[src/rtl/slv_guard_rst_ctrl.sv]
// Reset controller that sequences a subordinate reset on behalf of a slave guard.
// Define SLV_GUARD_RST_CTRL_AUTO_EN to re-arm automatically after release instead of waiting for sw_clear_i.
module slv_guard_rst_ctrl #(
    parameter int HoldCycles    = 16,
    parameter int TimeoutCycles = 1024,
    parameter int RecovCntWidth = 8
) (
    input  logic                     clk_i,
    input  logic                     rst_ni,
    input  logic                     guard_ena_i,
    input  logic                     rst_req_i,
    input  logic                     rst_stat_i,
    input  logic                     sw_clear_i,
    output logic                     guard_ena_o,
    output logic                     sub_rst_no,
    output logic                     rst_clear_o,
    output logic                     busy_o,
    output logic                     fault_o,
    output logic [RecovCntWidth-1:0] recov_cnt_o
);

    localparam int MaxCycles = (HoldCycles > TimeoutCycles) ? HoldCycles : TimeoutCycles;
    localparam int TimerW    = $clog2(MaxCycles + 1);
    localparam logic [TimerW-1:0] HoldLast    = TimerW'(HoldCycles - 1);
    localparam logic [TimerW-1:0] TimeoutLast = TimerW'(TimeoutCycles - 1);

    typedef enum logic [2:0] {
        S_IDLE,
        S_ASSERT,
        S_HOLD,
        S_RELEASE,
        S_WAIT_SW,
        S_CLEAR,
        S_FAULT
    } state_e;

`ifdef SLV_GUARD_RST_CTRL_AUTO_EN
    localparam state_e ReleaseExit = S_CLEAR;
`else
    localparam state_e ReleaseExit = S_WAIT_SW;
`endif

    state_e                   r_state;
    state_e                   w_state_nxt;
    logic [TimerW-1:0]        r_timer;
    logic                     w_timer_inc;
    logic [RecovCntWidth-1:0] r_recov_cnt;

    // The timer restarts from zero whenever the state changes.
    always_ff @(posedge clk_i or negedge rst_ni) begin
        if (!rst_ni) begin
            r_state     <= S_IDLE;
            r_timer     <= '0;
            r_recov_cnt <= '0;
        end else begin
            r_state <= w_state_nxt;
            if (w_state_nxt != r_state) begin
                r_timer <= '0;
            end else if (w_timer_inc) begin
                r_timer <= r_timer + TimerW'(1);
            end
            if (r_state == S_CLEAR && r_recov_cnt != '1) begin
                r_recov_cnt <= r_recov_cnt + RecovCntWidth'(1);
            end
        end
    end

    always_comb begin
        w_state_nxt = r_state;
        w_timer_inc = 1'b0;
        unique case (r_state)
            S_IDLE: begin
                if (rst_req_i) w_state_nxt = S_ASSERT;
            end
            S_ASSERT: begin
                if (rst_stat_i)                  w_state_nxt = S_HOLD;
                else if (r_timer == TimeoutLast) w_state_nxt = S_FAULT;
                else                             w_timer_inc = 1'b1;
            end
            S_HOLD: begin
                if (r_timer == HoldLast) w_state_nxt = S_RELEASE;
                else                     w_timer_inc = 1'b1;
            end
            S_RELEASE: begin
                if (!rst_stat_i)                 w_state_nxt = ReleaseExit;
                else if (r_timer == TimeoutLast) w_state_nxt = S_FAULT;
                else                             w_timer_inc = 1'b1;
            end
            S_WAIT_SW: begin
                if (sw_clear_i) w_state_nxt = S_CLEAR;
            end
            S_CLEAR: begin
                w_state_nxt = S_IDLE;
            end
            S_FAULT: begin
                if (sw_clear_i) w_state_nxt = S_RELEASE;
            end
            default: begin
                w_state_nxt = S_IDLE;
            end
        endcase
    end

    always_comb begin
        guard_ena_o = 1'b0;
        sub_rst_no  = 1'b1;
        rst_clear_o = 1'b0;
        busy_o      = 1'b1;
        fault_o     = 1'b0;
        unique case (r_state)
            S_IDLE: begin
                guard_ena_o = guard_ena_i;
                busy_o      = 1'b0;
            end
            S_ASSERT, S_HOLD: begin
                sub_rst_no = 1'b0;
            end
            S_RELEASE, S_WAIT_SW: begin
                sub_rst_no = 1'b1;
            end
            S_CLEAR: begin
                rst_clear_o = 1'b1;
            end
            S_FAULT: begin
                sub_rst_no = 1'b0;
                busy_o     = 1'b0;
                fault_o    = 1'b1;
            end
            default: begin
                busy_o = 1'b0;
            end
        endcase
    end

    assign recov_cnt_o = r_recov_cnt;

endmodule

[config.mk]
export PLATFORM = ihp-sg13g2
export DESIGN_NAME = slv_guard_rst_ctrl
export DESIGN_NICKNAME = d
export VERILOG_FILES = /design/src/rtl/slv_guard_rst_ctrl.sv
export SDC_FILE = /design/constraint.sdc
export NUM_CORES = 1
export LEC_CHECK = 0
export ABC_AREA = 1
export BUFFER_PORTS_ARGS = -buffer_cell sg13g2_buf_4
export CORE_UTILIZATION = 45
export DETAILED_ROUTE_END_ITERATION = 10
export PLACE_DENSITY_LB_ADDON = 0.08
export SLEW_MARGIN = 30
export SYNTH_ARGS = -nofsm -noshare
export SYNTH_HDL_FRONTEND = slang
export SYNTH_SLANG_ARGS = --single-unit
[constraint.sdc]
create_clock -name clk_i -period 1.6 [get_ports clk_i]
set_input_delay 0.24 -clock clk_i [delete_from_list [all_inputs] [get_ports clk_i]]
set_output_delay 0.24 -clock clk_i [all_outputs]
set_load 0.05 [all_outputs]
==> flow_metrics.py, run 1 <==
metrics = {
    "run_status": {
        "status": "finished, final reports clean",
    },
    "timing": {
        "fin_skew_ns": 0.00498,
        "setup_viol": 0,
        "fmax_ghz": 0.742,
        "max-slew-margin-rel_pct": 87.0,
        "finalWorstSetupSlack_ns": 0.252,
        "fin_crit_ns": 1.35,
        "hold_viol_final": 0,
        "setup_tns_ns": 0,
        "finalCritPeriodShare_pct": 84.2,
        "rsz0062_at_grt": "no",
        "tightest_slew_ns": 0.327,
        "drv_fanout": 0,
        "slew_viol_final": 0,
    },
    "pwr": {
        "ir_drop_mv": 2.41,
        "power_frac_comb_pct": 31.2,
        "p_seq_share_pct": 56.7,
        "p_int_w": 0.00105,
        "clock_power_share_pct": 12.0,
        "swShare_pct": 31.2,
        "p_leak_nw": 131,
        "p_sw_w": 0.000477,
        "p_per_area_nw_per_um2": 618,
    },
    "setup_path": {
        "cp_max_fo": 8,
        "r2r-end": "r_timer[2]",
        "worst-setup-path-type": "register to register",
        "path_depth": 9,
        "endpoint_kind": "register",
        "worstPathArrival_ns": 1.42,
        "rr_worst_depth": 9,
        "critPathLaunchType": "register",
        "cp_slowest_cell": "dfrbpq_1",
        "path_cells": "inv_1 -> nor3_1 -> nand2_1 -> nand2_1 -> nand2_2 -> o21ai_1 -> buf_2 -> nand2_1 -> a21oi_1",
        "cp.buffers_inverters": 2,
        "rr_startpoint": "r_state[1]",
        "path_delay_family": "simple AND/OR/NAND/NOR gates",
        "crit_top_cell": "nand2_1",
        "critical_path.max_stage_delay_ns": 0.25,
        "crit_required_ns": 1.68,
        "ff2ff_setup_slack_ns": 0.25,
    },
    "clock_network": {
        "clock_latency_ns": 0.19,
        "cts_setup_buffers": 0,
        "cts.sinks": 22,
        "cts_root_buf": "buf_2",
        "cts_buffer_depth": 2,
        "clk_pin_slew_ns": 0.07,
        "cts_tree": "done",
        "numCtsBuffers": 5,
        "ctsResizeCount": 0,
        "holdBufCountCts": 0,
        "cts_max_level": 2,
    },
    "place": {
        "gp_congestion": 0.451,
        "pre_cts_ws_ns": 0.268,
        "dp_hpwl_um": 2680,
        "placed_cells": 172,
        "place_area_um2": 2410,
        "io_buffers": 18,
    },
    "yosys": {
        "yosysSeqAreaShare_pct": 50.6,
        "ys_ff_latch": 22,
        "ys_warn_count": 1,
        "synth_top_area_share_pct": 50.6,
        "yosys-top-cells-area": "dfrbpq_1 51%, nand2_1 10%, a21oi_1 5.5%",
        "synth_nets": 156,
        "netlist_instances": 150,
        "synth_top_area_cell": "dfrbpq_1",
        "avgSynthCellArea_um2": 14.2,
        "yosysUniqueCellTypes": 20,
        "syn_area_um2": 2130,
    },
    "route": {
        "postRouteAntennaNets": 0,
        "detail_route.iter0.violations": 101,
        "dr_wl_metal3_um": 1560,
        "drt-wirelength-per-cell_um": 19.1,
        "via_per_inst": 5.74,
        "dr.pass1.iters": 4,
        "wl_metal4_um": 55,
        "drc_errors": 0,
        "drt_wl_total_um": 3410,
        "vias": 1028,
        "top_layer": "Metal4",
        "wl_metal2_um": 1800,
    },
    "final_layout": {
        "fin_nets": 185,
        "layout.area.seq_um2": 1080,
        "multi_input_area_um2": 905,
        "final_cell_mix": "30 x nand2_1, 23 x inv_1, 22 x dfrbpq_1",
        "final_core_util_pct": 56.4,
        "nFillCells": 247,
        "n_antenna_cell": 0,
        "area.growth.synth_to_final_pct": 16.0,
        "stdcell_area_um2": 2470,
        "final_common_cell": "nand2_1",
        "instances_no_fill": 179,
        "drive_above_1_share_pct": 17.9,
    },
    "floorplanning": {
        "die_w_um": 104,
        "die-area_um2": 10800,
        "die_h_um": 104,
        "start_util_pct": 48.6,
        "core_area_um2": 4380,
        "rows": 17,
        "pin_count": 19,
        "tap_cells": 0,
    },
    "global_routing": {
        "grt_max_degree": 9,
        "antenna_found_initial": 0,
        "track_usage_pct": 4.94,
        "grt-ovfl-total": 0,
        "grt_pass1_wl_um": 5930,
        "grt_pass1_vias": 1059,
    },
    "worst_hold_path": {
        "worstHoldPathType": "input pin to register",
        "worstHoldStart": "rst_stat_i",
        "whs_path_depth": 3,
        "min_to": "r_state[1]",
    },
    "job": {
        "maxCapViolations": 0,
    },
}
-- cell type report --
type,instances,share of cell area (%)
Clock buffer,5,1.84
Clock inverter,2,0.441
Inverter,22,4.92
Multi-Input combinational cell,104,36.7
Sequential cell,22,43.6
Timing Repair Buffer,24,12.5
-- state kept, by name (all words and copies together), names as in the netlist --
name         flops
r_state          3
r_timer         11
recov_cnt_o      8
-- per-stage QoR --
stage | hold WS [ns] | total power [W]
2_1_floorplan | 0.265 | 0.00120
6_report | 0.252 | 0.00153
3_3_place_gp | 0.275 | 0.00134
4_1_cts | 0.241 | 0.00153
5_1_grt | 0.238 | 0.00161
3_5_place_dp | 0.296 | 0.00135
-- synthesized netlist by cell type (all sizes together) --
cell / n
and2: 2
nand3: 9
nor2: 16
nor3: 9
nand4: 1
o21ai: 7
xnor2: 4
a22oi: 2
inv: 22
nor2b: 2
dfrbpq: 22
nand2b: 5
buf: 2
nand2: 34
a21oi: 13
-- power by group through the flow --
stage,Sequential [W],Combinational [W],Clock [W]
after global routing,0.000868,0.000522,0.000215
after floorplan,0.000897,0.000306,0
final,0.000866,0.000477,0.000184
after global placement,0.000877,0.000465,0
after CTS,0.000864,0.000476,0.000192
after detailed placement,0.000878,0.000470,0
-- routing by layer --
layer	global-route usage (%)	up-vias
Metal1	-	549
Metal2	12.8	463
Metal3	7.64	16
Metal4	0.0455	0
Metal5	0	-
-- worst min-delay path: cells and delay by family --
kind | cells | cell delay (ns)
AND/OR/NAND/NOR | 1 | 0.05
buffers and inverters | 1 | 0.07
AO/OA/AOI/OAI | 1 | 0.06
-- cells by family (layout without fill, tap and decap cells) --
kind of cell | after synthesis | after routing | share of synthesized area [%]
compound gates | 22 | 22 | 9.54
simple gates | 78 | 78 | 30.3
xor+xnor | 4 | 4 | 2.73
flops | 22 | 22 | 50.6
buf+inv | 24 | 53 | 6.82
-- worst max path at each step --
stage                        start              to
floorplan               r_state[2]  recov_cnt_o[5]
global placement    recov_cnt_o[0]  recov_cnt_o[1]
detailed placement  recov_cnt_o[1]  recov_cnt_o[5]
CTS                     r_state[0]      r_timer[2]
global route            r_state[0]      r_timer[2]
finish                  r_state[1]      r_timer[2]
No activity file was read; power rests on OpenSTA's default activity.
==> run 2, diff against run 1 <==
Clock period 1.6 ns to 1.3 ns, I/O delays scaled along.
==> run 2 against run 1 <==
  * Die area is the same
  * Sequential cell count is the same
  * Power grew 27%
  * Clock power grew 27%
  * Register-to-register slack lost 0.21 ns
  * Combinational power grew 37%
  * First-iteration DRC count shrank 44%
  * Sequential power grew 22%
  * Cell area grew 6.2%
==> flow_metrics.py, run 2 (synthesized netlist as in run 1, its figures left out) <==
metrics = {
    "floorplanning": {
        "die_h_um": 104,
        "rows": 17,
        "pin_count": 19,
        "die_w_um": 104,
        "start_util_pct": 48.6,
        "tap_cells": 0,
        "die-area_um2": 10800,
        "core_area_um2": 4380,
    },
    "job": {
        "maxCapViolations": 0,
    },
    "final_layout": {
        "final_cell_mix": "29 x nand2_1, 23 x inv_1, 18 x buf_4",
        "fin_nets": 199,
        "regMostFlops": "r_timer",
        "final_common_cell": "nand2_1",
        "final_core_util_pct": 59.9,
        "largest_register_ffs": 11,
        "nFillCells": 241,
        "n_antenna_cell": 0,
        "instances_no_fill": 193,
        "area.growth.synth_to_final_pct": 23.2,
        "drive_above_1_share_pct": 23.8,
    },
    "timing": {
        "fmax_ghz": 0.795,
        "rsz0062_at_grt": "yes",
        "tightest_slew_ns": 0.229,
        "finalCritPeriodShare_pct": 96.8,
        "max-slew-margin-rel_pct": 90.9,
        "fin_crit_ns": 1.26,
        "hold_viol_final": 0,
        "finalWorstSetupSlack_ns": 0.0421,
        "slew_viol_final": 0,
        "fin_skew_ns": 0.00787,
        "drv_fanout": 0,
        "hold_ws_ns": 0.202,
        "setup_viol": 0,
    },
    "clock_network": {
        "numCtsBuffers": 5,
        "cts_max_level": 2,
        "clock_latency_ns": 0.21,
        "cts_buffer_depth": 2,
        "cts.sinks": 22,
        "clk_pin_slew_ns": 0.07,
        "holdBufCountCts": 0,
        "cts_root_buf": "buf_2",
        "cts_tree": "done",
    },
    "global_routing": {
        "antenna_found_initial": 0,
        "grt-ovfl-total": 0,
        "grt_max_degree": 9,
        "grt_pass1_vias": 1019,
        "grt_pass1_wl_um": 6080,
        "track_usage_pct": 5.19,
    },
    "route": {
        "dr.pass1.iters": 4,
        "vias": 1081,
        "drc_errors": 0,
        "drt-wirelength-per-cell_um": 19.5,
        "detail_route.iter0.violations": 57,
        "drt_wl_total_um": 3760,
        "via_per_inst": 5.60,
        "postRouteAntennaNets": 0,
    },
    "pwr": {
        "p_leak_nw": 123,
        "ir_drop_mv": 6.17,
        "p_per_area_nw_per_um2": 741,
    },
    "setup_path": {
        "crit_required_ns": 1.40,
        "path_cells": "nand3_1 -> nor3_2 -> buf_2 -> nand4_1 -> nor3_2 -> buf_1 -> nand3_1 -> nand2_1 -> nor2b_1",
        "critical_path.max_stage_delay_ns": 0.20,
        "cp_max_fo": 3,
        "rr_worst_depth": 9,
        "cp_slowest_cell": "dfrbpq_1",
        "critPathLaunchType": "register",
        "worst-setup-path-type": "register to register",
        "worstPathArrival_ns": 1.36,
        "endpoint_kind": "register",
    },
    "run_status": {
        "status": "finished, final reports clean",
    },
    "worst_hold_path": {
        "worstHoldPathType": "input pin to register",
        "whs_path_depth": 3,
    },
    "place": {
        "pre_cts_ws_ns": 0.0128,
        "dp_hpwl_um": 2870,
        "placed_cells": 178,
        "io_buffers": 18,
        "gp_congestion": 0.451,
    },
}
==> run 2: changes by cell type in the layout (fill, tap and decap cells not counted), moves of 2 or more <==
cell      before  now
nor2_2         1    3
nor3_2         1    4
nor2_1        15   13
nor3_1         8    5
dfrbpq_2       0    5
buf_1          4   16
buf_2          7    9
dfrbpq_1      22   17
==> run 2: critical path, delay by kind of cell (launching register included) <==
| family | cells | cell delay (ns) |
|---|---|---|
| simple gates | 7 | 0.73 |
| buf+inv | 2 | 0.21 |
| flops | 1 | 0.20 |
==> run 2: stage by stage <==
step	setup TNS (ns)	cell area (µm²)	power [W]
6_report	0	2620	0.00194
2_1_floorplan	0	2140	0.00149
5_1_grt	-0.0776	2620	0.00204
3_3_place_gp	0	2470	0.00168
3_5_place_dp	0	2470	0.00169
4_1_cts	0	2520	0.00192
==> run 2: path summary, 6_finish.rpt <==
kind                       startpoint        endpoint  slack (ns)
max in group asynchronous      rst_ni  recov_cnt_o[5]        0.85
min                        rst_stat_i      r_state[1]        0.20
min in group asynchronous      rst_ni      r_timer[2]        0.39
max                        r_timer[2]     r_timer[10]        0.04
max reg2reg                r_timer[2]     r_timer[10]        0.04
min reg2reg                r_timer[2]      r_timer[2]        0.30
==> run 2: report_power, final <==
| part | internal [W] | total, W | switching (W) |
|---|---|---|---|
| Combinational | 0.000229 | 0.000653 | 0.000423 |
| Sequential | 0.00102 | 0.00106 | 0.0000356 |
| Clock | 0.0000817 | 0.000234 | 0.000152 |
| Total | 0.00133 | 0.00194 | 0.000611 |
==> run 2: cell type report <==
cell class	count	area [µm²]	share of cell area, %
clock inverters	2	10.9	0.415
flip-flops and latches	22	1090	41.5
multi-input cells	104	943	36.0
repair buffers	38	414	15.8
clock buffers	5	45.4	1.73
inverters	22	122	4.64
==> run 2: timing repair <==
item | 4_1_cts | 5_1_grt
setup buffers | 0 | 8
pin swaps | 1 | 6
gates resized for setup | 0 | 10
setup endpoints to repair | 1 | 16
==> run 2: layer usage <==
metal	GRT usage, %	share of wire, %	routed length [µm]	vias to the layer above
Metal3	8.01	43	1610	20
Metal2	13.5	55	2050	484
Metal4	0	2.5	92	0
Metal1	-	-	-	577
Metal5	0	0	0	-
==> run 3, diff against run 2 <==
--- a/config.mk
+++ b/config.mk
@@ -9,4 +9,5 @@
 export BUFFER_PORTS_ARGS = -buffer_cell sg13g2_buf_4
-export CORE_UTILIZATION = 45
+export CORE_AREA = 18 18 81 84
 export DETAILED_ROUTE_END_ITERATION = 10
+export DIE_AREA = 0 0 99 102
 export PLACE_DENSITY_LB_ADDON = 0.08
==> constraint.sdc (replaced) <==
create_clock -name clk_i -period 1.3 [get_ports clk_i]
set_input_delay 0.26 -clock clk_i [delete_from_list [all_inputs] [get_ports clk_i]]
set_output_delay 0.26 -clock clk_i [all_outputs]
set_load 0.05 [all_outputs]
==> run 3 against run 2 <==
  * Cell area fell by 1.5%
  * Utilization is 4.5 points higher
  * Critical path depth increased by 1
  * Largest power group unchanged
==> flow_metrics.py, run 3 (synthesized netlist as in run 1, its figures left out) <==
metrics = {
    "run_status": {
        "status": "finished, final reports clean",
    },
    "setup_path": {
        "cp.buffers_inverters": 2,
        "path_delay_family": "simple AND/OR/NAND/NOR gates",
        "path_cells": "nand2_2 -> nor2_2 -> nand3_1 -> nor2_1 -> nand2_2 -> o21ai_1 -> buf_2 -> inv_2 -> nand2_1 -> xnor2_1",
        "endpoint_kind": "register",
        "cp_slowest_cell": "dfrbpq_2",
        "crit_required_ns": 1.37,
        "critical_path.max_stage_delay_ns": 0.22,
        "worst-setup-path-type": "register to register",
        "rr_startpoint": "recov_cnt_o[1]",
        "crit_top_cell": "nand2_2",
        "critPathLaunchType": "register",
        "critPathLaunch": "recov_cnt_o[1]",
        "cp_max_fo": 6,
        "worstPathArrival_ns": 1.29,
    },
    "place": {
        "gp_congestion": 0.450,
        "dp_hpwl_um": 2930,
        "place_area_um2": 2480,
        "io_buffers": 18,
        "placed_cells": 178,
    },
    "route": {
        "detail_route.iter0.violations": 86,
        "postRouteAntennaNets": 0,
        "dr.pass1.iters": 4,
        "drt-wirelength-per-cell_um": 19.7,
        "via_per_inst": 5.64,
        "drt_wl_total_um": 3680,
        "drc_errors": 0,
        "vias": 1055,
    },
    "final_layout": {
        "largest_register_ffs": 11,
        "fin_nets": 193,
        "nFillCells": 212,
        "layout.area.seq_um2": 1090,
        "instances_no_fill": 187,
        "n_antenna_cell": 0,
        "multi_input_area_um2": 931,
        "final_cell_mix": "30 x nand2_1, 21 x inv_1, 18 x buf_4",
        "area.growth.synth_to_final_pct": 21.3,
        "drive_above_1_share_pct": 23.5,
        "final_core_util_pct": 64.4,
        "stdcell_area_um2": 2580,
        "final_common_cell": "nand2_1",
        "regMostFlops": "r_timer",
    },
    "timing": {
        "finalCritPeriodShare_pct": 94.2,
        "hold_viol_final": 0,
        "fmax_ghz": 0.816,
        "fin_skew_ns": 0.00618,
        "fin_crit_ns": 1.23,
        "max-slew-margin-rel_pct": 90.7,
        "setup_viol": 0,
        "tightest_slew_ns": 0.234,
        "drv_fanout": 0,
        "hold_ws_ns": 0.249,
        "rsz0062_at_grt": "no",
        "slew_viol_final": 0,
        "setup_tns_ns": 0,
    },
    "floorplanning": {
        "rows": 17,
        "die_h_um": 102,
        "pin_count": 19,
        "tap_cells": 0,
        "start_util_pct": 53.1,
        "core_area_um2": 4010,
        "die_w_um": 99,
        "die-area_um2": 10100,
    },
    "clock_network": {
        "cts.sinks": 22,
        "cts_root_buf": "buf_2",
        "clk_pin_slew_ns": 0.07,
        "clock_latency_ns": 0.20,
        "cts_buffer_depth": 2,
        "holdBufCountCts": 0,
        "numCtsBuffers": 5,
        "cts_tree": "done",
        "cts_max_level": 2,
    },
    "global_routing": {
        "grt_pass1_wl_um": 5960,
        "track_usage_pct": 5.43,
        "grt_max_degree": 9,
        "grt_pass1_vias": 996,
        "antenna_found_initial": 0,
        "grt-ovfl-total": 0,
    },
    "pwr": {
        "p_leak_nw": 104,
        "p_per_area_nw_per_um2": 758,
        "ir_drop_mv": 6.20,
    },
    "job": {
        "maxCapViolations": 0,
    },
    "worst_hold_path": {
        "worstHoldPathType": "input pin to async pin",
    },
}
## run 3: cell count changes in the layout (fill, tap and decap cells not counted), moves of 2 or more
cell | previous run | this run
inv_1 | 23 | 21
buf_2 | 9 | 7
inv_2 | 1 | 3
buf_1 | 16 | 11
## run 3: report_power, final
group	switching, W	total, W	internal, W
combinational	0.000404	0.000657	0.000253
sequential	0.0000493	0.00107	0.00102
clock	0.000147	0.000229	0.0000817
## run 3: area by class of cell
| type | instances | area share, % |
|---|---|---|
| inverter | 22 | 4.85 |
| sequential | 22 | 42.1 |
| multi-input combinational | 104 | 36.1 |
| clock inverter | 2 | 0.422 |
| timing repair buffer | 32 | 14.8 |
| clock buffer | 5 | 1.76 |
## run 3: final timing paths
path,slack [ns],cells after the start,endpoint
max reg2reg,0.07,10,recov_cnt_o[1]
min reg2reg,0.31,2,r_timer[2]
max,0.07,10,recov_cnt_o[1]
min in group clk_i,0.28,3,r_state[1]
min,0.25,1,r_timer[0]
max in group asynchronous,0.75,2,r_timer[7]
## run 3: metal layers
layer	up-vias	track usage, %	part of all wire, %	wire length [µm]
Metal1	569	-	-	-
Metal2	460	14.7	55	2010
Metal3	26	7.69	42	1540
Metal4	0	0.0470	3.2	116
Metal5	-	0	0	0
## run 3: what timing repair did
item                                    CTS  global route
setup buffers                             0             2
gates resized for setup                   0             8
endpoints found under the setup margin    0            12
## run 3: stage by stage
stage / total power (W) / setup WS [ns]
2_1_floorplan: 0.00149 / 0.0578
3_3_place_gp: 0.00171 / 0.101
3_5_place_dp: 0.00172 / 0.0695
4_1_cts: 0.00194 / 0.0406
5_1_grt: 0.00206 / 0.000871
6_report: 0.00196 / 0.0748
